The PDK used here is ASAP7 with modified .lib files: the timing, capacitance and power values were changed, while the .lef, .gds and wire RC files are unchanged. All results below are for the modified .lib, and differ from what the original PDK gives.

$ cat src/rtl/q2a03_bus_dma_if.sv
// Q2A03 bus bundle: CPU-side request fields, external bus and status lines.
// The optional DMC channel signals exist only with Q2A03_DMC_DMA_EN.
interface q2a03_bus_dma_if;
  logic [15:0] cpu_addr;
  logic [7:0]  cpu_wr_data;
  logic        cpu_rdwr;
  logic        cpu_step;
  logic        cpu_halt;
  logic        G_ready;
  logic [7:0]  G_rd_data;
  logic [15:0] G_addr;
  logic [7:0]  G_wr_data;
  logic        G_rdwr;
  logic        G_phy2;
  logic        cycle_odd;
  logic        dma_busy;
`ifdef Q2A03_DMC_DMA_EN
  logic        dmc_req;
  logic [15:0] dmc_addr;
  logic        dmc_ack;
  logic [7:0]  dmc_data;

  modport slave (
    input  cpu_addr, cpu_wr_data, cpu_rdwr, G_ready, G_rd_data, dmc_req, dmc_addr,
    output cpu_step, cpu_halt, G_addr, G_wr_data, G_rdwr, G_phy2, cycle_odd, dma_busy,
           dmc_ack, dmc_data
  );
  modport master (
    output cpu_addr, cpu_wr_data, cpu_rdwr, G_ready, G_rd_data, dmc_req, dmc_addr,
    input  cpu_step, cpu_halt, G_addr, G_wr_data, G_rdwr, G_phy2, cycle_odd, dma_busy,
           dmc_ack, dmc_data
  );
`else
  modport slave (
    input  cpu_addr, cpu_wr_data, cpu_rdwr, G_ready, G_rd_data,
    output cpu_step, cpu_halt, G_addr, G_wr_data, G_rdwr, G_phy2, cycle_odd, dma_busy
  );
  modport master (
    output cpu_addr, cpu_wr_data, cpu_rdwr, G_ready, G_rd_data,
    input  cpu_step, cpu_halt, G_addr, G_wr_data, G_rdwr, G_phy2, cycle_odd, dma_busy
  );
`endif
endinterface

$ cat src/rtl/q2a03_bus_dma.sv
// Q2A03 CPU-cycle phase generator and bus arbiter with OAM sprite DMA.
// Divides G_clock into CPU cycles, drives G_phy2 and the cpu_step strobe,
// and steals bus cycles to copy a page to DEST_ADDR after a write to DMA_REG.
// Optional feature macro: Q2A03_DMC_DMA_EN adds a higher-priority single-byte
// DMC fetch channel (dmc_req/dmc_addr/dmc_ack/dmc_data).
module q2a03_bus_dma #(
  parameter int          DIV        = 12,
  parameter int          PHI2_START = 6,
  parameter logic [15:0] DMA_REG    = 16'h4014,
  parameter logic [15:0] DEST_ADDR  = 16'h2004,
  parameter int          DMA_LEN    = 256
) (
  input logic            G_clock,
  input logic            G_reset,
  q2a03_bus_dma_if.slave bus
);
  localparam int            TW       = $clog2(DIV);
  localparam logic [TW-1:0] T_LAST   = TW'(DIV - 1);
  localparam logic [TW-1:0] T_PHI    = TW'(PHI2_START);
  localparam logic [7:0]    IDX_LAST = 8'(DMA_LEN - 1);

  typedef enum logic [2:0] {
    S_IDLE, S_HALT, S_ALIGN, S_RD, S_WR, S_DDUM, S_DRD
  } state_t;

  state_t        st;
  logic [TW-1:0] tick, tick_nx;
  logic          cyc_end, phy2_r, odd_r;
  logic [7:0]    page, idx, dbuf;
  logic          dma_trig, halt_c;
`ifdef Q2A03_DMC_DMA_EN
  logic          oam_act;   // an OAM transfer is in flight (vs. DMC-only halt)
`endif

  assign cyc_end  = (tick == T_LAST);
  assign tick_nx  = cyc_end ? '0 : tick + TW'(1);
  assign dma_trig = cyc_end & ~bus.cpu_rdwr & (bus.cpu_addr == DMA_REG);
  // In HALT the CPU keeps running its write cycles; the first read freezes it.
  assign halt_c   = (st != S_IDLE) & ~((st == S_HALT) & ~bus.cpu_rdwr);

  assign bus.cpu_halt  = halt_c;
  // Reset holds tick at its last value, so the strobe is masked explicitly.
  assign bus.cpu_step  = cyc_end & ~halt_c & (bus.G_ready | ~bus.cpu_rdwr) & ~G_reset;
  assign bus.G_phy2    = phy2_r;
  assign bus.cycle_odd = odd_r;
  assign bus.dma_busy  = (st != S_IDLE);
`ifdef Q2A03_DMC_DMA_EN
  assign bus.dmc_ack   = (st == S_DRD) & cyc_end & bus.G_ready;
  assign bus.dmc_data  = bus.G_rd_data;
`endif

  // Phase generator: tick counter, registered phase-2 clock, cycle parity
  always_ff @(posedge G_clock or posedge G_reset) begin
    if (G_reset) begin
      tick   <= T_LAST;
      phy2_r <= 1'b1;
      odd_r  <= 1'b0;
    end else begin
      tick   <= tick_nx;
      phy2_r <= (tick_nx >= T_PHI);
      if (cyc_end) odd_r <= ~odd_r;
    end
  end

  // Bus mux: CPU owns the bus in IDLE/HALT, the DMA engine otherwise
  always_comb begin
    bus.G_addr    = bus.cpu_addr;
    bus.G_wr_data = bus.cpu_wr_data;
    bus.G_rdwr    = bus.cpu_rdwr;
    case (st)
      S_ALIGN: begin
        bus.G_rdwr    = 1'b1;
        bus.G_wr_data = dbuf;
      end
      S_RD: begin
        bus.G_addr    = {page, idx};
        bus.G_rdwr    = 1'b1;
        bus.G_wr_data = dbuf;
      end
      S_WR: begin
        bus.G_addr    = DEST_ADDR;
        bus.G_rdwr    = 1'b0;
        bus.G_wr_data = dbuf;
      end
`ifdef Q2A03_DMC_DMA_EN
      S_DDUM: begin
        bus.G_rdwr    = 1'b1;
        bus.G_wr_data = dbuf;
      end
      S_DRD: begin
        bus.G_addr    = bus.dmc_addr;
        bus.G_rdwr    = 1'b1;
        bus.G_wr_data = dbuf;
      end
`endif
      default: ;
    endcase
  end

  // DMA sequencer: every transition happens on a CPU cycle end
  always_ff @(posedge G_clock or posedge G_reset) begin
    if (G_reset) begin
      st   <= S_IDLE;
      page <= '0;
      idx  <= '0;
      dbuf <= '0;
`ifdef Q2A03_DMC_DMA_EN
      oam_act <= 1'b0;
`endif
    end else if (cyc_end) begin
      case (st)
        S_IDLE: begin
          // The triggering write itself still goes out on the bus.
          if (dma_trig) begin
            page <= bus.cpu_wr_data;
            st   <= S_HALT;
          end
`ifdef Q2A03_DMC_DMA_EN
          oam_act <= dma_trig;
          if (bus.dmc_req) st <= S_HALT;
`endif
        end
        S_HALT: if (bus.cpu_rdwr) begin
          // Reads must land on put cycles; a get-parity next cycle needs a dummy.
          st <= odd_r ? S_ALIGN : S_RD;
`ifdef Q2A03_DMC_DMA_EN
          if (bus.dmc_req)  st <= S_DDUM;
          else if (!oam_act) st <= S_IDLE;
`endif
        end
        S_ALIGN: begin
          st <= S_RD;
`ifdef Q2A03_DMC_DMA_EN
          if (bus.dmc_req) st <= S_DDUM;
`endif
        end
        S_RD: if (bus.G_ready) begin
          dbuf <= bus.G_rd_data;
          st   <= S_WR;
        end
        S_WR: begin
          if (idx == IDX_LAST) begin
            idx <= '0;
            st  <= S_IDLE;
`ifdef Q2A03_DMC_DMA_EN
            oam_act <= 1'b0;
`endif
          end else begin
            idx <= idx + 8'd1;
            st  <= S_RD;
          end
`ifdef Q2A03_DMC_DMA_EN
          if (bus.dmc_req) st <= S_DDUM;
`endif
        end
`ifdef Q2A03_DMC_DMA_EN
        S_DDUM: st <= S_DRD;
        S_DRD: if (bus.G_ready) begin
          if (bus.dmc_req)  st <= S_DDUM;
          else if (oam_act) st <= S_RD;
          else              st <= S_IDLE;
        end
`endif
        default: st <= S_IDLE;
      endcase
    end
  end
endmodule
$ cat src/flat_wrapper.sv
// flat-port wrapper written by rule: the top's interface ports become plain ports
module q2a03_bus_dma_flat 
#(
  parameter int          DIV        = 12,
  parameter int          PHI2_START = 6,
  parameter logic [15:0] DMA_REG    = 16'h4014,
  parameter logic [15:0] DEST_ADDR  = 16'h2004,
  parameter int          DMA_LEN    = 256
)
  (G_clock, G_reset, bus_cpu_addr, bus_cpu_wr_data, bus_cpu_rdwr, bus_G_ready, bus_G_rd_data, bus_cpu_step, bus_cpu_halt, bus_G_addr, bus_G_wr_data, bus_G_rdwr, bus_G_phy2, bus_cycle_odd, bus_dma_busy);
  q2a03_bus_dma_if bus_i ();
  input logic G_clock;
  input logic G_reset;
  input wire logic [$bits(bus_i.cpu_addr)-1:0] bus_cpu_addr;
  input wire logic [$bits(bus_i.cpu_wr_data)-1:0] bus_cpu_wr_data;
  input wire logic [$bits(bus_i.cpu_rdwr)-1:0] bus_cpu_rdwr;
  input wire logic [$bits(bus_i.G_ready)-1:0] bus_G_ready;
  input wire logic [$bits(bus_i.G_rd_data)-1:0] bus_G_rd_data;
  output wire logic [$bits(bus_i.cpu_step)-1:0] bus_cpu_step;
  output wire logic [$bits(bus_i.cpu_halt)-1:0] bus_cpu_halt;
  output wire logic [$bits(bus_i.G_addr)-1:0] bus_G_addr;
  output wire logic [$bits(bus_i.G_wr_data)-1:0] bus_G_wr_data;
  output wire logic [$bits(bus_i.G_rdwr)-1:0] bus_G_rdwr;
  output wire logic [$bits(bus_i.G_phy2)-1:0] bus_G_phy2;
  output wire logic [$bits(bus_i.cycle_odd)-1:0] bus_cycle_odd;
  output wire logic [$bits(bus_i.dma_busy)-1:0] bus_dma_busy;
  assign bus_i.cpu_addr = bus_cpu_addr;
  assign bus_i.cpu_wr_data = bus_cpu_wr_data;
  assign bus_i.cpu_rdwr = bus_cpu_rdwr;
  assign bus_i.G_ready = bus_G_ready;
  assign bus_i.G_rd_data = bus_G_rd_data;
  assign bus_cpu_step = bus_i.cpu_step;
  assign bus_cpu_halt = bus_i.cpu_halt;
  assign bus_G_addr = bus_i.G_addr;
  assign bus_G_wr_data = bus_i.G_wr_data;
  assign bus_G_rdwr = bus_i.G_rdwr;
  assign bus_G_phy2 = bus_i.G_phy2;
  assign bus_cycle_odd = bus_i.cycle_odd;
  assign bus_dma_busy = bus_i.dma_busy;
  q2a03_bus_dma #(.DIV(DIV), .PHI2_START(PHI2_START), .DMA_REG(DMA_REG), .DEST_ADDR(DEST_ADDR), .DMA_LEN(DMA_LEN)) u_core (.G_clock(G_clock), .G_reset(G_reset), .bus(bus_i));
endmodule
$ cat config.mk
export PLATFORM = asap7
export DESIGN_NAME = q2a03_bus_dma_flat
export DESIGN_NICKNAME = d
export VERILOG_FILES = /design/src/rtl/q2a03_bus_dma_if.sv /design/src/rtl/q2a03_bus_dma.sv /design/src/flat_wrapper.sv
export SDC_FILE = /design/constraint.sdc
export NUM_CORES = 1
export LEC_CHECK = 0
export BUFFER_PORTS_ARGS = -buffer_cell BUFx2_ASAP7_75t_R
export CORE_ASPECT_RATIO = 0.8
export CORE_MARGIN = 1.5
export CORE_UTILIZATION = 50
export CORNER = WC
export CTS_CLUSTER_SIZE = 30
export DETAILED_ROUTE_END_ITERATION = 16
export PLACE_DENSITY = 0.77
export SETUP_SLACK_MARGIN = 15.0
export SLEW_MARGIN = 20
export SYNTH_ARGS = -nofsm -noshare
export SYNTH_HDL_FRONTEND = slang
export SYNTH_SLANG_ARGS = --single-unit
export WC_NLDM_LIB_FILES = /design/modified/asap7sc7p5t_AO_RVT_SS_nldm_211120.lib /design/modified/asap7sc7p5t_INVBUF_RVT_SS_nldm_220122.lib /design/modified/asap7sc7p5t_OA_RVT_SS_nldm_211120.lib /design/modified/asap7sc7p5t_SIMPLE_RVT_SS_nldm_211120.lib /design/modified/asap7sc7p5t_SEQ_RVT_SS_nldm_220123.lib
$ cat constraint.sdc
# times in ps, capacitances in fF
create_clock -name G_clock -period 1960 [get_ports G_clock]
set_clock_uncertainty 15 [all_clocks]
set_input_delay 392 -clock G_clock [delete_from_list [all_inputs] [get_ports G_clock]]
set_output_delay 392 -clock G_clock [all_outputs]
set_load 1 [all_outputs]
$ cat asap7_excerpts/config.mk
# Some lines of asap7/config.mk
# The design's config.mk overrides what is set with ?=.
export DONT_USE_CELLS          = *x1p*_ASAP7* *xp*_ASAP7*
export DONT_USE_CELLS          += SDF* ICG*
export PLACE_DENSITY ?= 0.60
export MIN_ROUTING_LAYER       ?= M2
export MIN_CLK_ROUTING_LAYER   ?= M4
export MAX_ROUTING_LAYER       ?= M7
$ cat asap7_excerpts/tech.lef
# Some lines of asap7/lef/asap7_tech_1x_201209.lef
LAYER M2
  TYPE ROUTING ;
  DIRECTION HORIZONTAL ;
  WIDTH 0.018 ;
  PITCH 0.045 0.036 ;
END M2
LAYER M3
  TYPE ROUTING ;
  DIRECTION VERTICAL ;
  PITCH 0.036 ;
  WIDTH 0.018 ;
END M3
LAYER M4
  TYPE ROUTING ;
  DIRECTION HORIZONTAL ;
  PITCH 0.048 ;
  WIDTH 0.024 ;
END M4
LAYER M5
  TYPE ROUTING ;
  DIRECTION VERTICAL ;
  PITCH 0.048 ;
  WIDTH 0.024 ;
END M5
LAYER M6
  TYPE ROUTING ;
  DIRECTION HORIZONTAL ;
  PITCH 0.064 ;
  WIDTH 0.032 ;
END M6
LAYER M7
  TYPE ROUTING ;
  DIRECTION VERTICAL ;
  PITCH 0.064 ;
  WIDTH 0.032 ;
  TYPE ROUTING ;
  DIRECTION VERTICAL ;
END M7
# Some lines of asap7/lef/asap7sc7p5t_28_R_1x_220121a.lef
SITE asap7sc7p5t
  CLASS CORE ;
  SIZE 0.054 BY 0.270 ;
END asap7sc7p5t
$ cat asap7_excerpts/setRC.tcl
# Some lines of asap7/setRC.tcl
# Resistance in kohm and capacitance in fF, per um of wire. Final timing uses extracted values instead.
set_layer_rc -layer M2 -resistance 4.62311E-02 -capacitance 1.84542E-01
set_layer_rc -layer M3 -resistance 3.63251E-02 -capacitance 1.53955E-01
set_layer_rc -layer M4 -resistance 2.03083E-02 -capacitance 1.89434E-01
set_layer_rc -layer M5 -resistance 1.93005E-02 -capacitance 1.71593E-01
set_layer_rc -layer M6 -resistance 1.18619E-02 -capacitance 1.76146E-01
set_layer_rc -layer M7 -resistance 1.25311E-02 -capacitance 1.47030E-01
set_wire_rc -signal -resistance 3.23151E-02 -capacitance 1.73323E-01
set_wire_rc -clock -resistance 5.13971E-02 -capacitance 1.44549E-01
$ cat asap7_excerpts/modified/cells.lib
/* modified .lib (not the original values) */
/* An excerpt, not the whole library; the values are the modified ones that the flow read. It holds,
   for a selection of cell families, the type with the most total area after synthesis (run 1). Some
   cells of the worst setup path after layout (run 1) are included. Some of that path's arcs have
   their delay table, with only the index points near the path's slews and loads. Where several
   tables fit an arc's edges, the slowest sets its delay; tables that set no delay on this path are
   left out. Further tables are examples, with their first few index points only. All files have the
   units and conditions of the first. Other cells, attributes and tables are omitted. */
/* /design/modified/asap7sc7p5t_AO_RVT_SS_nldm_211120.lib (modified) */
library (asap7sc7p5t_AO_RVT_SS_nldm_211120) {
  delay_model : table_lookup;
  capacitive_load_unit (1,ff);
  leakage_power_unit : "1pW";
  time_unit : "1ps";
  voltage_unit : "1V";
  nom_voltage : 0.63;
  lu_table_template (delay_template_7x7_x1) {
    variable_1 : input_net_transition;
    variable_2 : total_output_net_capacitance;
  }
  cell (AO21x1_ASAP7_75t_R) {
    area : 0.08748;
    pin (Y) {
      direction : output;
      function : "(A1 * A2) + (B)";
      timing () {
        related_pin : "B";
        timing_sense : positive_unate;
        timing_type : combinational;
        when : "(!A1 * A2)";
        cell_fall (delay_template_7x7_x1) {
          index_1 ("20, 40");
          index_2 ("0.72, 1.44");
          values ( \
            "60.0292, 67.9981", \
            "68.1247, 76.0978" \
          );
        }
      }
    }
    pin (A1) {
      direction : input;
      capacitance : 0.473346;
    }
    pin (A2) {
      direction : input;
      capacitance : 0.485992;
    }
    pin (B) {
      direction : input;
      capacitance : 0.48681;
    }
  }
  cell (AO32x1_ASAP7_75t_R) {
    area : 0.11664;
    leakage_power () {
      value : 1121.86;
    }
    pin (Y) {
      direction : output;
      function : "(A1 * A2 * A3) + (B1 * B2)";
    }
    pin (A1) {
      direction : input;
      capacitance : 0.42962;
    }
    pin (A2) {
      direction : input;
      capacitance : 0.352226;
    }
    pin (A3) {
      direction : input;
      capacitance : 0.396662;
    }
    pin (B1) {
      direction : input;
      capacitance : 0.382161;
    }
    pin (B2) {
      direction : input;
      capacitance : 0.343246;
    }
  }
  cell (AOI21x1_ASAP7_75t_R) {
    area : 0.11664;
    pin (Y) {
      direction : output;
      function : "(!A1 * !B) + (!A2 * !B)";
      timing () {
        related_pin : "B";
        timing_sense : negative_unate;
        timing_type : combinational;
        when : "(A1 * !A2)";
        cell_rise (delay_template_7x7_x1) {
          index_1 ("20, 40");
          index_2 ("2.88, 5.76, 11.52");
          values ( \
            "57.631, 89.2611, 151.83", \
            "68.4321, 100.285, 163.131" \
          );
        }
      }
    }
    pin (A1) {
      direction : input;
      capacitance : 0.947094;
    }
    pin (A2) {
      direction : input;
      capacitance : 0.814524;
    }
    pin (B) {
      direction : input;
      capacitance : 0.981042;
    }
  }
}
/* /design/modified/asap7sc7p5t_INVBUF_RVT_SS_nldm_220122.lib (modified) */
library (asap7sc7p5t_INVBUF_RVT_SS_nldm_211120) {
  lu_table_template (delay_template_7x7_x1) {
    variable_1 : input_net_transition;
    variable_2 : total_output_net_capacitance;
  }
  power_lut_template (power_template_7x7_x1) {
    variable_1 : input_transition_time;
    variable_2 : total_output_net_capacitance;
  }
  cell (BUFx2_ASAP7_75t_R) {
    area : 0.0729;
    leakage_power () {
      value : 1074.96;
    }
    pin (Y) {
      direction : output;
      function : "A";
      internal_power () {
        related_pin : "A";
        rise_power (power_template_7x7_x1) {
          index_1 ("5, 10, 20");
          index_2 ("1.44, 2.88");
          values ( \
            "0.154735, 0.161783", \
            "0.152596, 0.159408", \
            "0.14789, 0.153662" \
          );
        }
      }
    }
    pin (A) {
      direction : input;
      capacitance : 0.48624;
    }
  }
  cell (BUFx3_ASAP7_75t_R) {
    area : 0.08748;
    pin (Y) {
      direction : output;
      function : "A";
      timing () {
        related_pin : "A";
        timing_sense : positive_unate;
        timing_type : combinational;
        cell_rise (delay_template_7x7_x1) {
          index_1 ("20, 40, 80, 160");
          index_2 ("1.44, 2.88, 5.76, 11.52");
          values ( \
            "40.1718, 45.6981, 55.6064, 74.3263", \
            "50.0959, 55.6859, 65.5496, 84.2563", \
            "64.4546, 70.2751, 80.3995, 99.2491", \
            "84.4031, 90.8078, 101.261, 120.03" \
          );
        }
      }
    }
    pin (A) {
      direction : input;
      capacitance : 0.564199;
    }
  }
  cell (INVx1_ASAP7_75t_R) {
    area : 0.04374;
    leakage_power () {
      value : 360.651;
    }
    pin (Y) {
      direction : output;
      function : "!A";
      timing () {
        related_pin : "A";
        timing_sense : negative_unate;
        timing_type : combinational;
        cell_rise (delay_template_7x7_x1) {
          index_1 ("5, 10, 20");
          index_2 ("0.72, 1.44");
          values ( \
            "17.1893, 25.2983", \
            "20.2505, 28.4154", \
            "26.3133, 34.6498" \
          );
        }
      }
    }
    pin (A) {
      direction : input;
      capacitance : 0.509314;
    }
  }
}
/* /design/modified/asap7sc7p5t_OA_RVT_SS_nldm_211120.lib (modified) */
library (asap7sc7p5t_OA_RVT_SS_nldm_211120) {
  lu_table_template (delay_template_7x7_x1) {
    variable_1 : input_net_transition;
    variable_2 : total_output_net_capacitance;
  }
  power_lut_template (power_template_7x7_x1) {
    variable_1 : input_transition_time;
    variable_2 : total_output_net_capacitance;
  }
  cell (OA21x2_ASAP7_75t_R) {
    area : 0.10206;
    leakage_power () {
      value : 1148.01;
    }
    pin (Y) {
      direction : output;
      function : "(A1 * B) + (A2 * B)";
      timing () {
        related_pin : "A1";
        timing_sense : positive_unate;
        timing_type : combinational;
        cell_rise (delay_template_7x7_x1) {
          index_1 ("5, 10");
          index_2 ("1.44, 2.88, 5.76");
          values ( \
            "39.8604, 47.5193, 60.8871", \
            "41.8815, 49.551, 62.9231" \
          );
        }
      }
      internal_power () {
        related_pin : "B";
        when : "(!A1 * A2)";
        rise_power (power_template_7x7_x1) {
          index_1 ("5, 10, 20");
          index_2 ("1.44, 2.88");
          values ( \
            "0.133524, 0.13939", \
            "0.131656, 0.137315", \
            "0.128501, 0.133625" \
          );
        }
      }
    }
    pin (A1) {
      direction : input;
      capacitance : 0.364234;
    }
    pin (A2) {
      direction : input;
      capacitance : 0.385476;
    }
    pin (B) {
      direction : input;
      capacitance : 0.377442;
    }
  }
}
/* /design/modified/asap7sc7p5t_SIMPLE_RVT_SS_nldm_211120.lib (modified) */
library (asap7sc7p5t_SIMPLE_RVT_SS_nldm_211120) {
  lu_table_template (delay_template_7x7_x1) {
    variable_1 : input_net_transition;
    variable_2 : total_output_net_capacitance;
  }
  cell (AND2x4_ASAP7_75t_R) {
    area : 0.1458;
    pin (Y) {
      direction : output;
      function : "(A * B)";
      timing () {
        related_pin : "B";
        timing_sense : positive_unate;
        timing_type : combinational;
        cell_fall (delay_template_7x7_x1) {
          index_1 ("20, 40, 80, 160, 320");
          index_2 ("2.88, 5.76");
          values ( \
            "54.1404, 61.8591", \
            "65.9572, 73.4708", \
            "84.0548, 92.2446", \
            "108.397, 117.566", \
            "141.222, 151.361" \
          );
        }
      }
    }
    pin (A) {
      direction : input;
      capacitance : 0.933757;
    }
    pin (B) {
      direction : input;
      capacitance : 0.896576;
    }
  }
  cell (AND3x1_ASAP7_75t_R) {
    area : 0.08748;
    leakage_power () {
      value : 1130.85;
    }
    pin (Y) {
      direction : output;
      function : "(A * B * C)";
    }
    pin (A) {
      direction : input;
      capacitance : 0.537695;
    }
    pin (B) {
      direction : input;
      capacitance : 0.50091;
    }
    pin (C) {
      direction : input;
      capacitance : 0.500136;
    }
  }
  cell (NAND2x1_ASAP7_75t_R) {
    area : 0.08748;
    leakage_power () {
      value : 917.91;
    }
    pin (Y) {
      direction : output;
      function : "(!A) + (!B)";
      timing () {
        related_pin : "A";
        timing_sense : negative_unate;
        timing_type : combinational;
        cell_rise (delay_template_7x7_x1) {
          index_1 ("5, 10, 20");
          index_2 ("0.72, 1.44");
          values ( \
            "14.0395, 18.4912", \
            "15.5816, 20.0715", \
            "18.8996, 23.3623" \
          );
        }
      }
    }
    pin (A) {
      direction : input;
      capacitance : 0.665927;
    }
    pin (B) {
      direction : input;
      capacitance : 0.6656;
    }
  }
  cell (NOR2x1_ASAP7_75t_R) {
    area : 0.08748;
    leakage_power () {
      value : 1203.75;
    }
    pin (Y) {
      direction : output;
      function : "(!A * !B)";
      timing () {
        related_pin : "B";
        timing_sense : negative_unate;
        timing_type : combinational;
        cell_fall (delay_template_7x7_x1) {
          index_1 ("20, 40");
          index_2 ("0.72, 1.44");
          values ( \
            "21.1792, 26.415", \
            "28.2188, 35.3483" \
          );
        }
      }
    }
    pin (A) {
      direction : input;
      capacitance : 0.846185;
    }
    pin (B) {
      direction : input;
      capacitance : 0.860089;
    }
  }
  cell (OR3x1_ASAP7_75t_R) {
    area : 0.08748;
    leakage_power () {
      value : 901.305;
    }
    pin (Y) {
      direction : output;
      function : "(A) + (B) + (C)";
      timing () {
        related_pin : "A";
        timing_sense : positive_unate;
        timing_type : combinational;
        cell_rise (delay_template_7x7_x1) {
          index_1 ("5, 10");
          index_2 ("0.72, 1.44");
          values ( \
            "18.4808, 23.1626", \
            "20.1562, 24.861" \
          );
        }
      }
    }
    pin (A) {
      direction : input;
      capacitance : 0.384425;
    }
    pin (B) {
      direction : input;
      capacitance : 0.357632;
    }
    pin (C) {
      direction : input;
      capacitance : 0.357997;
    }
  }
  cell (TIEHIx1_ASAP7_75t_R) {
    area : 0.04374;
    leakage_power () {
      value : 0.631971;
    }
    pin (H) {
      direction : output;
      function : "1";
    }
  }
  cell (XNOR2x2_ASAP7_75t_R) {
    area : 0.16038;
    leakage_power () {
      value : 2919.16;
    }
    pin (Y) {
      direction : output;
      function : "(A * B) + (!A * !B)";
      timing () {
        related_pin : "A";
        timing_sense : positive_unate;
        timing_type : combinational;
        when : "B";
        cell_rise (delay_template_7x7_x1) {
          index_1 ("5, 10, 20");
          index_2 ("1.44, 2.88, 5.76");
          values ( \
            "44.1495, 52.2973, 66.3753", \
            "45.9817, 54.1324, 68.2118", \
            "49.5929, 57.7286, 71.8124" \
          );
        }
      }
    }
    pin (A) {
      direction : input;
      capacitance : 0.685665;
    }
    pin (B) {
      direction : input;
      capacitance : 0.652681;
    }
  }
}
/* /design/modified/asap7sc7p5t_SEQ_RVT_SS_nldm_220123.lib (modified) */
library (asap7sc7p5t_SEQ_RVT_SS_nldm_220123) {
  lu_table_template (delay_template_7x7) {
    variable_1 : input_net_transition;
    variable_2 : total_output_net_capacitance;
  }
  power_lut_template (passive_power_template_7x1) {
    variable_1 : input_transition_time;
  }
  cell (DFFASRHQNx1_ASAP7_75t_R) {
    area : 0.37908;
    leakage_power () {
      value : 2202.41;
    }
    pin (QN) {
      direction : output;
      function : "IQN";
      timing () {
        related_pin : "CLK";
        timing_sense : non_unate;
        timing_type : rising_edge;
        cell_fall (delay_template_7x7) {
          index_1 ("20, 40, 80, 160");
          index_2 ("2.88, 5.76, 11.52");
          values ( \
            "166.338, 197.567, 247.243", \
            "176.847, 208.055, 257.784", \
            "193.648, 224.887, 274.624", \
            "217.451, 248.695, 298.463" \
          );
        }
      }
    }
    pin (CLK) {
      direction : input;
      capacitance : 0.407943;
      internal_power () {
        when : "(!D * !RESETN * !SETN * !QN)";
        rise_power (passive_power_template_7x1) {
          index_1 ("5, 10, 20");
          values ( \
            "0.256844, 0.254942, 0.251929" \
          );
        }
      }
    }
    pin (D) {
      direction : input;
      capacitance : 0.496142;
    }
    pin (RESETN) {
      direction : input;
      capacitance : 0.661783;
    }
    pin (SETN) {
      direction : input;
      capacitance : 0.964825;
    }
    ff (IQN,IQNN) {
      clear : "!SETN";
      clocked_on : "CLK";
      next_state : "!D";
      preset : "!RESETN";
    }
  }
}
Results with the modified .lib:
; ---- Cells and area after synthesis (run 1), for the excerpt's cell types
[synth_cell_usage]
columns = cell_type, n, total_area_um2
row1 = DFFASRHQNx1, 33, 12.510
row2 = BUFx2, 35, 2.552
row3 = OA21x2, 24, 2.449
row4 = NAND2x1, 23, 2.012
row5 = AO32x1, 15, 1.750
row6 = AO21x1, 15, 1.312
row7 = INVx1, 26, 1.137
row8 = NOR2x1, 11, 0.962
row9 = XNOR2x2, 6, 0.962
row10 = OR3x1, 10, 0.875
row11 = AND3x1, 4, 0.350
row12 = AND2x4, 2, 0.292
row13 = BUFx3, 3, 0.262
row14 = AOI21x1, 1, 0.117
row15 = TIEHIx1, 1, 0.044
row16 = other types (14), 38, 5.088
row17 = total, 247, 32.674

; ---- Worst setup path after layout (run 1), arc by arc
; Loads are pin plus wire capacitance. Wire resistance can move a delay away from a plain table lookup.
[layout_launch]
path_type = reg-to-output
launch_clk_at_ps = 117.8
[layout_arcs]
columns = cell_type, arc, edges, wire_delay_in_ps, input_transition_ps, fanout, load_fF, arc_delay_ps
row1 = DFFASRHQNx1, CLK -> QN, rise -> fall, 0.0, 69.3, 11, 8.39, 242.3
row2 = AND2x4, B -> Y, fall -> fall, 0.6, 176.9, 3, 1.96, 108.9
row3 = AND2x4, B -> Y, fall -> fall, 0.1, 32.8, 3, 2.46, 60.5
row4 = AOI21x1, B -> Y, fall -> rise, 0.5, 25.6, 5, 3.91, 71.9
row5 = BUFx3, A -> Y, rise -> rise, 0.2, 145.5, 3, 2.58, 85.7
row6 = BUFx3, A -> Y, rise -> rise, 0.1, 34.9, 6, 4.10, 57.2
row7 = NOR2x1, B -> Y, rise -> fall, 0.3, 39.2, 1, 0.53, 26.0
row8 = AO21x1, B -> Y, fall -> fall, 0.0, 37.4, 1, 0.55, 65.2
row9 = BUFx2, A -> Y, fall -> fall, 0.0, 23.7, 1, 1.35, 50.2
[layout_path_end]
arrival_time_ps = 887.9
required_ps = 1553.0
path_slack_ps = 665.1

Results with the modified .lib:
==> results of run 1 <==
[synthesized netlist by cell type, types with 3 or more instances]
cell,instances
NAND2x1,23
AND2x2,3
DFFASRHQNx1,33
AO32x1,15
XNOR2x2,6
OR4x1,4
AND3x1,4
OR3x1,10
BUFx2,35
AO21x1,15
BUFx3,3
XOR2x2,3
INVx1,26
NOR2x1,11
OAI21x1,4
BUFx6f,12
OA21x2,24
[cell type report]
class | count | share of cell area
Multi-Input combinational cell | 135 | 0.383
Sequential cell | 33 | 0.341
Timing Repair Buffer | 68 | 0.136
Tap cell | 52 | 0.0413
Tie cell | 33 | 0.0393
Inverter | 27 | 0.0349
Clock buffer | 8 | 0.0250
[through the flow]
stage	std cells	util	area, um^2
after floorplan	279	-	34.1
after global placement	346	0.563	35.6
after detailed placement	348	0.565	35.8
after CTS	356	0.580	36.7
after global routing	356	0.580	36.7
final	356	0.580	36.7
[power by group through the flow]
stage          sequential, mW  clock, mW  combinational (mW)
3_5_place_dp           0.0174          0              0.0196
2_1_floorplan          0.0167          0              0.0176
6_report               0.0170     0.0122              0.0196
3_3_place_gp           0.0174          0              0.0191
5_1_grt                0.0171     0.0128              0.0208
4_1_cts                0.0170     0.0122              0.0197
[worst paths after layout]
check,start,end,slack (ps),cells after the start
max reg2reg,u_core.st[1],u_core.dbuf[3],1232,4
min reg2reg,u_core.tick[0],u_core.tick[0],121,0
min in group asynchronous,G_reset,u_core.idx[0],286,2
min,u_core.tick[0],u_core.tick[0],121,0
max in group asynchronous,G_reset,u_core.bus.G_phy2,1505,2
max,u_core.st[1],bus_G_wr_data[3],665,8
[logic make-up (layout without fill, tap and decap cells)]
kind of cell           count (synthesis)  in the layout  synth area share
buffers and inverters                 78            103             0.186
other                                  1             33           0.00134
AO/OA/AOI/OAI                         64             64             0.209
flip-flops                            33             33             0.383
AND/OR/NAND/NOR                       62             62             0.177
XOR/XNOR                               9              9            0.0442
[state kept, by name, summed over array words and instances (netlist names)]
name and count:
u_core.bus.G_phy2 1, u_core.bus.cycle_odd 1, u_core.dbuf 8, u_core.idx 8
u_core.page 8, u_core.st 3, u_core.tick 4
[metal layers]
layer / routed length, um / vias up / GRT usage
M7: 0 / - / 0
M6: 0 / 0 / 0
M5: 32 / 0 / 0.0223
M4: 81 / 31 / 0.0305
M3: 258 / 161 / 0.102
M2: 291 / 1263 / 0.174
M1: - / 871 / -
==> metrics, run 1 <==
Clk Latency, worst-skew pair=about 120 ps; area share of the largest cell type after synthesis=0.383; actual slew at the worst max-slew pin=~220 ps; Crit Path Category=reg2out; CTS H-tree depth=2; total power=0.0488 mW; Vias/cell=roughly 6.5; register area=12.5 um^2; commonest non-fill, non-tap cell in the layout=BUFx2; Detail Route Antenna Nets=0; pre-CTS setup slack=between 700 and 800 ps; status=completed; CP endpoint kind=output pin; Clock Path Buffers=2; Cell variety after synth=29; top_reg_cell synth=DFFASRHQNx1; switch share=0.309; HP Class=reg2reg; Gate power share=0.402; die height=roughly 10 um; port buffer count=65; CP Data Arrival Time=~900 ps; DRC=0; period utilization=0.661; Tmin final=between 1000 and 1500 ps; Routed wire per std cell=1.86 um; Seq/Total Area, Yosys=0.383; worst hold margin=approximately 120 ps; most frequent cells in the layout=BUFx2, DFFASRHQNx1, TIEHIx1; Worst VDD drop=371 uV; Post-Syn Area=about 33 um^2; CTS tree=built; Post-synth ARST share=1.00; CP max stage cell=DFFASRHQNx1; antenna diode count=0; Final Wtd Congestion=between 0.5 and 0.6; Yosys Warn Count=1; TNS Setup=0 ps; vias in the first global route=roughly 2100; Critical Path Start Type=flip-flop; Synth Instances=247; cts bufs inserted=5; root buf cell=BUFx2; Critical Path Max Stage Delay=~240 ps; # setup viols final=0; grt total ovfl=0; setup ws final=~670 ps; Max-slew headroom=0.305; top cells by area, synth=DFFASRHQNx1, BUFx2, OA21x2, NAND2x1, BUFx6f; clk sink count=33; Worst Path Buf+Inv=3; # IOs=between 60 and 70; PwrDens=between 1000 and 1500 mW/mm^2; Initial Util=0.516; Layout area overhead=12.4%; P_int=about 0.033 mW; nets=about 340; core area=63.3 um^2; Multi-input gate area=14.1 um^2; CTS clk-pin slew, worst paths=~69 ps; cell taking the most area after synthesis=DFFASRHQNx1; post-CTS setup buffers=0; first drt pass iteration count=4; number of DRC markers in iteration 0=between 60 and 70; required time of the worst setup path=1553 ps; Psw=approximately 0.015 mW; syn avg cell area=0.132 um^2; Die Area=~120 um^2; synthesized flop and latch total=33; num rows=26; part of the power in the clock network=0.249; fill count=356; fin. max-slew vios=0; Hold-fix buffers, CTS=0; Reg power frac=0.348; Post-CTS Resized=0; Top delay family on crit path=flip-flops; RSZ-0062 raised after global routing=false; number of max-cap violations=0; DP HPWL=514 um; first-pass GRT wire length=between 1 and 1.5 mm; share of cells above drive strength 1=0.395; Die X=~12 um; largest net degree at the start of global routing=35; GRT Resource Usage Total=0.0669; CP max FO=11; final WL=around 660 um; Leakage=approximately 230 nW; CP cell instances=AND2x4, AND2x4, AOI21x1, BUFx3, BUFx3, NOR2x1, AO21x1, BUFx2; Fmax achieved=0.772 GHz; Hold Vio Cnt, Final=0; routed vias=around 2300
Note: power is estimated with default switching activity, not from simulation.
==> inputs of run 2 (changes only) <==
--- a/config.mk
+++ b/config.mk
@@ -8,11 +8,11 @@
 export BUFFER_PORTS_ARGS = -buffer_cell BUFx2_ASAP7_75t_R
 export CORE_ASPECT_RATIO = 0.8
 export CORE_MARGIN = 1.5
-export CORE_UTILIZATION = 50
+export CORE_UTILIZATION = 49
 export CORNER = WC
 export CTS_CLUSTER_SIZE = 30
 export DETAILED_ROUTE_END_ITERATION = 16
-export PLACE_DENSITY = 0.77
+export PLACE_DENSITY = 0.78
 export SETUP_SLACK_MARGIN = 15.0
 export SLEW_MARGIN = 20
 export SYNTH_ARGS = -nofsm -noshare
==> constraint.sdc (replaced) <==
# times in ps, capacitances in fF
create_clock -name G_clock -period 1190 [get_ports G_clock]
set_clock_uncertainty 15 [all_clocks]
set_input_delay 238 -clock G_clock [delete_from_list [all_inputs] [get_ports G_clock]]
set_output_delay 238 -clock G_clock [all_outputs]
set_load 1 [all_outputs]
Results with the modified .lib:
==> run 2 against run 1 <==
Effect of this change:
- global-route usage is 0.19 points lower
- die area is 1.5% higher
- critical path depth is 3 lower
- utilization is 0.67 points lower
- sequential share of layout area is 0.19 points higher
- total power is 57% higher
- worst setup slack worse by 560 ps
- routed wire length is 0.75% higher
- register-to-register slack worse by 750 ps
- clock power is 33% higher
- cell count stayed put
- largest power group unchanged
- highest routed layer unchanged
==> metrics, run 2 (synthesized netlist as in run 1, its figures left out) <==
Die Area=125 um^2 (was 123 um^2); Fmax achieved=roughly 0.92 GHz; Routed wire per std cell=1.88 um (was 1.86 um); GRT Resource Usage Total=0.0649 (was 0.0669); share of cells above drive strength 1=0.395 (unchanged); DP Area=35.6 um^2 (was 35.8 um^2); M3 wire len=259 um (was 258 um); Layout area overhead=11.8% (was 12.4%); pre-CTS setup slack=245 ps (was 796 ps); Critical Path Start Type=flip-flop (unchanged); CP max FO=15 (was 11); CTS H-tree depth=2 (unchanged); TNS Setup=0 ps (unchanged); # setup viols final=0 (unchanged); top layer in use=M5 (unchanged); root buf cell=BUFx2 (unchanged); first-pass GRT wire length=1.05 mm (was 1.06 mm); Hold Vio Cnt, Final=0 (unchanged); CTS tree=built (unchanged); PwrDens=2090 mW/mm^2 (was 1330 mW/mm^2); number of max-cap violations=0 (unchanged); routed vias=2313 (was 2326); actual slew at the worst max-slew pin=222 ps (was 223 ps); Max-slew headroom=0.307 (was 0.305); fin. max-slew vios=0 (unchanged); port buffer count=65 (unchanged); vias in the first global route=2062 (was 2111); WL M2=274 um (was 291 um); CP endpoint kind=output pin (unchanged); Clk Latency, worst-skew pair=120 ps (was 118 ps); setup ws final=105 ps (was 665 ps); status=completed (unchanged); nets=339 (unchanged); period utilization=0.912; most frequent cells in the layout=BUFx2, DFFASRHQNx1, TIEHIx1 (unchanged); Tmin final=about 1100 ps; number of DRC markers in iteration 0=79 (was 61); biggest regs=u_core.dbuf: 8 flops, u_core.idx: 8 flops, u_core.page: 8 flops (unchanged); CTS clk-pin slew, worst paths=68 ps (was 69 ps); cts bufs inserted=5 (unchanged); DP HPWL=537 um (was 514 um); Initial Util=0.513 (was 0.516); Hold-fix buffers, CTS=0 (unchanged); core area=63.7 um^2 (was 63.3 um^2); largest net degree at the start of global routing=35 (unchanged); Reg2Reg Setup Slack=479 ps (was 1232 ps); Die X=12.1 um (was 12.0 um); Post-CTS Resized=0 (unchanged); antenna diode count=0 (unchanged); design area=36.5 um^2 (was 36.7 um^2); DR WL M4=106 um (was 81 um); num rows=26 (unchanged); HP Class=reg2reg (unchanged); commonest non-fill, non-tap cell in the layout=BUFx2 (unchanged); Crit Path Category=reg2out (unchanged); clk sink count=33 (unchanged); DRC=0 (unchanged); CP Data Arrival Time=832 ps (was 888 ps); final WL=668 um (was 663 um); Clock Path Buffers=2 (unchanged); post-CTS setup buffers=0 (unchanged); Worst VDD drop=610 uV (was 371 uV); total power=0.0765 mW (was 0.0488 mW); required time of the worst setup path=937 ps (was 1553 ps); final core utilization=0.573 (was 0.580); Vias/cell=6.50 (was 6.53); Detail Route Antenna Nets=0 (unchanged); # IOs=66 (unchanged); Leakage=228 nW (was 231 nW); Final Wtd Congestion=0.514 (was 0.526); grt total ovfl=0 (unchanged); die height=10.3 um (was 10.2 um); RSZ-0062 raised after global routing=false (unchanged); first drt pass iteration count=4 (unchanged)
## run 2: cell count changes in the layout (fill, tap and decap cells not counted), sizes merged
cell,before,now
BUF,76,74
INV,27,29
## run 2: metrics by stage
stage / hold WS [ps] / std cells
floorplan: 113 / 279
global placement: 118 / 346
detailed placement: 120 / 346
CTS: 116 / 354
global route: 114 / 356
finish: 116 / 356
## run 2: cell type report
type,instances,area (um^2)
multi-input combinational,135,14.1
clock inverter,2,0.146
clock buffer,6,0.569
inverter,27,1.28
sequential,33,12.5
tap,52,1.52
timing repair buffer,68,5.00
fill,358,27.2
tie,33,1.44
## run 2: path summary, 6_finish.rpt
check	from	endpoint	depth (start not counted)
max	u_core.st[1]	bus_G_addr[5]	5
min	u_core.tick[0]	u_core.tick[0]	0
max reg2reg	u_core.st[1]	u_core.dbuf[5]	4
min reg2reg	u_core.tick[0]	u_core.tick[0]	0
max in group asynchronous	G_reset	u_core.bus.G_phy2	2
min in group asynchronous	G_reset	u_core.st[0]	2
## run 2: routing by layer
metal  vias up  GRT usage
M1         871          -
M2        1235      0.166
M3         178     0.0987
M4          29     0.0369
M5           0     0.0210
M6           0          0
M7           -          0
## run 2: critical path: stages (launching register included)
cell         delay (ps)
DFFASRHQNx1         232
NOR2x1              156
NAND2x1              79
OA21x2               95
AO32x1               94
BUFx2                55
## run 2: power breakdown
| part | switching [mW] | leakage, nW | internal (mW) | total [mW] |
|---|---|---|---|---|
| combinational | 0.0147 | 177 | 0.0176 | 0.0325 |
| clock | 0.00860 | 6.19 | 0.00758 | 0.0162 |
| sequential | 0.00215 | 44.8 | 0.0256 | 0.0278 |
| total | 0.0255 | 228 | 0.0508 | 0.0765 |
==> inputs of run 3 (changes only) <==
--- a/config.mk
+++ b/config.mk
@@ -8,11 +8,11 @@
 export BUFFER_PORTS_ARGS = -buffer_cell BUFx2_ASAP7_75t_R
 export CORE_ASPECT_RATIO = 0.8
 export CORE_MARGIN = 1.5
-export CORE_UTILIZATION = 49
+export CORE_UTILIZATION = 40
 export CORNER = WC
 export CTS_CLUSTER_SIZE = 30
 export DETAILED_ROUTE_END_ITERATION = 16
-export PLACE_DENSITY = 0.78
+export PLACE_DENSITY = 0.66
 export SETUP_SLACK_MARGIN = 15.0
 export SLEW_MARGIN = 20
 export SYNTH_ARGS = -nofsm -noshare
Results with the modified .lib:
==> run 3 against run 2 <==
Effect of this change:
- non-clock buffer count increased by 2
- routed wire length up 2.8%
- combinational power about the same
- clock-buffer cell count rose by 2
- total power decreased by 2.9%
- utilization down 10 points
- via count is the same
- largest cell class unchanged
==> metrics, run 3 (synthesized netlist as in run 1, its figures left out) <==
# IOs=66 (unchanged); antenna diode count=0 (unchanged); Fmax achieved=0.889 GHz (was 0.922 GHz); Critical Path Max Stage Delay=235 ps (was 232 ps); Multi-input gate area=14.1 um^2 (unchanged); Reg power frac=0.375 (was 0.364); CP max stage cell=DFFASRHQNx1 (unchanged); largest net degree at the start of global routing=27 (was 35); Hold Vio Cnt, Final=0 (unchanged); Routed wire per std cell=1.89 um (was 1.88 um); Worst VDD drop=540 uV (was 610 uV); number of DRC markers in iteration 0=69 (was 79); vias in the first global route=2040 (was 2062); die height=11.1 um (was 10.3 um); port buffer count=65 (unchanged); DP Area=36.3 um^2 (was 35.6 um^2); Crit Path Category=reg2out (unchanged); M3 Use GR=0.0852 (was 0.0987); share of cells above drive strength 1=0.399 (was 0.395); CTS H-tree depth=2 (unchanged); placed cell count=356 (was 346); Final Wtd Congestion=0.525 (was 0.514); Die Area=145 um^2 (was 125 um^2); Worst Path Buf+Inv=3 (was 1); reg-to-reg endpoint=u_core.dbuf[2] (was u_core.dbuf[5]); DRC=0 (unchanged); post-CTS setup buffers=0 (unchanged); CP cell instances=AND2x4, AND2x4, AOI21x1, BUFx3, BUFx3, NOR2x1, AO21x1, BUFx2 (was NOR2x1, NAND2x1, OA21x2, AO32x1, BUFx2); final cell count without fillers=364 (was 356); final WL=687 um (was 668 um); HP Class=in2async (was reg2reg); Clk Latency, worst-skew pair=117 ps (was 120 ps); CP Data Arrival Time=872 ps (was 832 ps); Clock Path Buffers=2 (unchanged); M2 usage=0.161 (was 0.166); most frequent cells in the layout=BUFx2, DFFASRHQNx1, TIEHIx1 (unchanged); Detail Route Antenna Nets=0 (unchanged); first-pass GRT wire length=1.07 mm (was 1.05 mm); Leakage=230 nW (was 228 nW); Initial Util=0.415 (was 0.513); switch share=0.332 (was 0.333); M4 Usage GRT=0.0232 (was 0.0369); Critical Path Start Type=flip-flop (unchanged); Max-slew headroom=0.322 (was 0.307); RSZ-0062 raised after global routing=false (unchanged); cts bufs inserted=5 (unchanged); reg2reg start=u_core.st[1] (unchanged); first drt pass iteration count=4 (unchanged); Top Usage Layer GRT=M2 (unchanged); CTS clk-pin slew, worst paths=64 ps (was 68 ps); required time of the worst setup path=937 ps (about the same); TNS Setup=0 ps (unchanged); period utilization=0.946 (was 0.912); actual slew at the worst max-slew pin=217 ps (was 222 ps); routed vias=2313 (unchanged); root buf cell=BUFx2 (unchanged); commonest non-fill, non-tap cell in the layout=BUFx2 (unchanged); fill count=445 (was 358); Vias/cell=6.35 (was 6.50); CTS tree=built (unchanged); worst hold margin=99.2 ps (was 116 ps); PwrDens=2010 mW/mm^2 (was 2090 mW/mm^2); # setup viols final=0 (unchanged); total power=0.0742 mW (was 0.0765 mW); DP HPWL=561 um (was 537 um); fin. max-slew vios=0 (unchanged); num rows=29 (was 26); Top delay family on crit path=flip-flops (was simple AND/OR/NAND/NOR gates); Post-CTS Resized=0 (unchanged); number of max-cap violations=0 (unchanged); Hold-fix buffers, CTS=0 (unchanged); clk sink count=33 (unchanged); P_int=0.0493 mW (was 0.0508 mW); Worst Reg-to-Reg Cells=4 (unchanged); Layout area overhead=12.9% (was 11.8%); Psw=0.0247 mW (was 0.0255 mW); biggest regs=u_core.dbuf: 8 flops, u_core.idx: 8 flops, u_core.page: 8 flops (unchanged); design area=36.9 um^2 (was 36.5 um^2); core area=78.6 um^2 (was 63.7 um^2); CP endpoint kind=output pin (unchanged); GRT Resource Usage Total=0.0580 (was 0.0649); grt total ovfl=0 (unchanged); Gate power share=0.441 (was 0.425); Tmin final=1125 ps (was 1085 ps); part of the power in the clock network=0.184 (was 0.212); Die X=13.1 um (was 12.1 um); Reg2Reg Setup Slack=480 ps (was 479 ps); CP max FO=11 (was 15); status=completed (unchanged); register area=12.5 um^2 (unchanged); nets=341 (was 339)
[run 3: cell count changes in the layout (fill, tap and decap cells not counted), sizes merged]
cell,before,now
BUF,74,78
INV,29,27
[run 3: cell type report]
cell class,instances,share of cell area
tie,33,0.0391
tap,58,0.0458
multi-input combinational,135,0.381
sequential,33,0.339
inverter,27,0.0344
timing repair buffer,70,0.145
clock buffer,8,0.0158
[run 3: power by group through the flow]
stage | Clock (mW) | Combinational (mW) | Sequential [mW]
5_1_grt | 0.0147 | 0.0346 | 0.0280
6_report | 0.0137 | 0.0327 | 0.0278
3_5_place_dp | 0 | 0.0327 | 0.0286
4_1_cts | 0.0138 | 0.0329 | 0.0278
2_1_floorplan | 0 | 0.0289 | 0.0274
3_3_place_gp | 0 | 0.0316 | 0.0286
[run 3: through the flow]
| step | util | worst slack, ps |
|---|---|---|
| 6_report | 0.469 | 64.8 |
| 5_1_grt | 0.469 | 27.9 |
| 4_1_cts | 0.469 | 64.6 |
| 3_5_place_dp | 0.462 | 217 |
| 3_3_place_gp | 0.455 | 255 |
| 2_1_floorplan | - | 228 |
[run 3: worst max-delay path by stage]
stage	startpoint	endpoint	slack [ps]	depth (start not counted)
2_1_floorplan	G_reset	bus_cpu_step	228	3
4_1_cts	u_core.st[1]	bus_G_wr_data[5]	65	8
3_5_place_dp	u_core.st[1]	bus_G_wr_data[5]	217	8
3_3_place_gp	u_core.st[1]	bus_G_wr_data[2]	255	6
6_report	u_core.st[1]	bus_G_wr_data[5]	65	8
5_1_grt	u_core.st[1]	bus_G_wr_data[5]	28	8
[run 3: layer usage]
metal	routed length [um]	part of all wire
M3	255	0.37
M2	314	0.46
M7	0	0
M5	30	0.044
M6	0	0
M4	86	0.13
[run 3: worst reg2reg max path, delay by kind of cell (launching register included)]
kind / cells / stage delay [ps]
and+or+nand+nor: 3 / 342
DFF: 1 / 230
AOI/OAI and AO/OA: 1 / 86
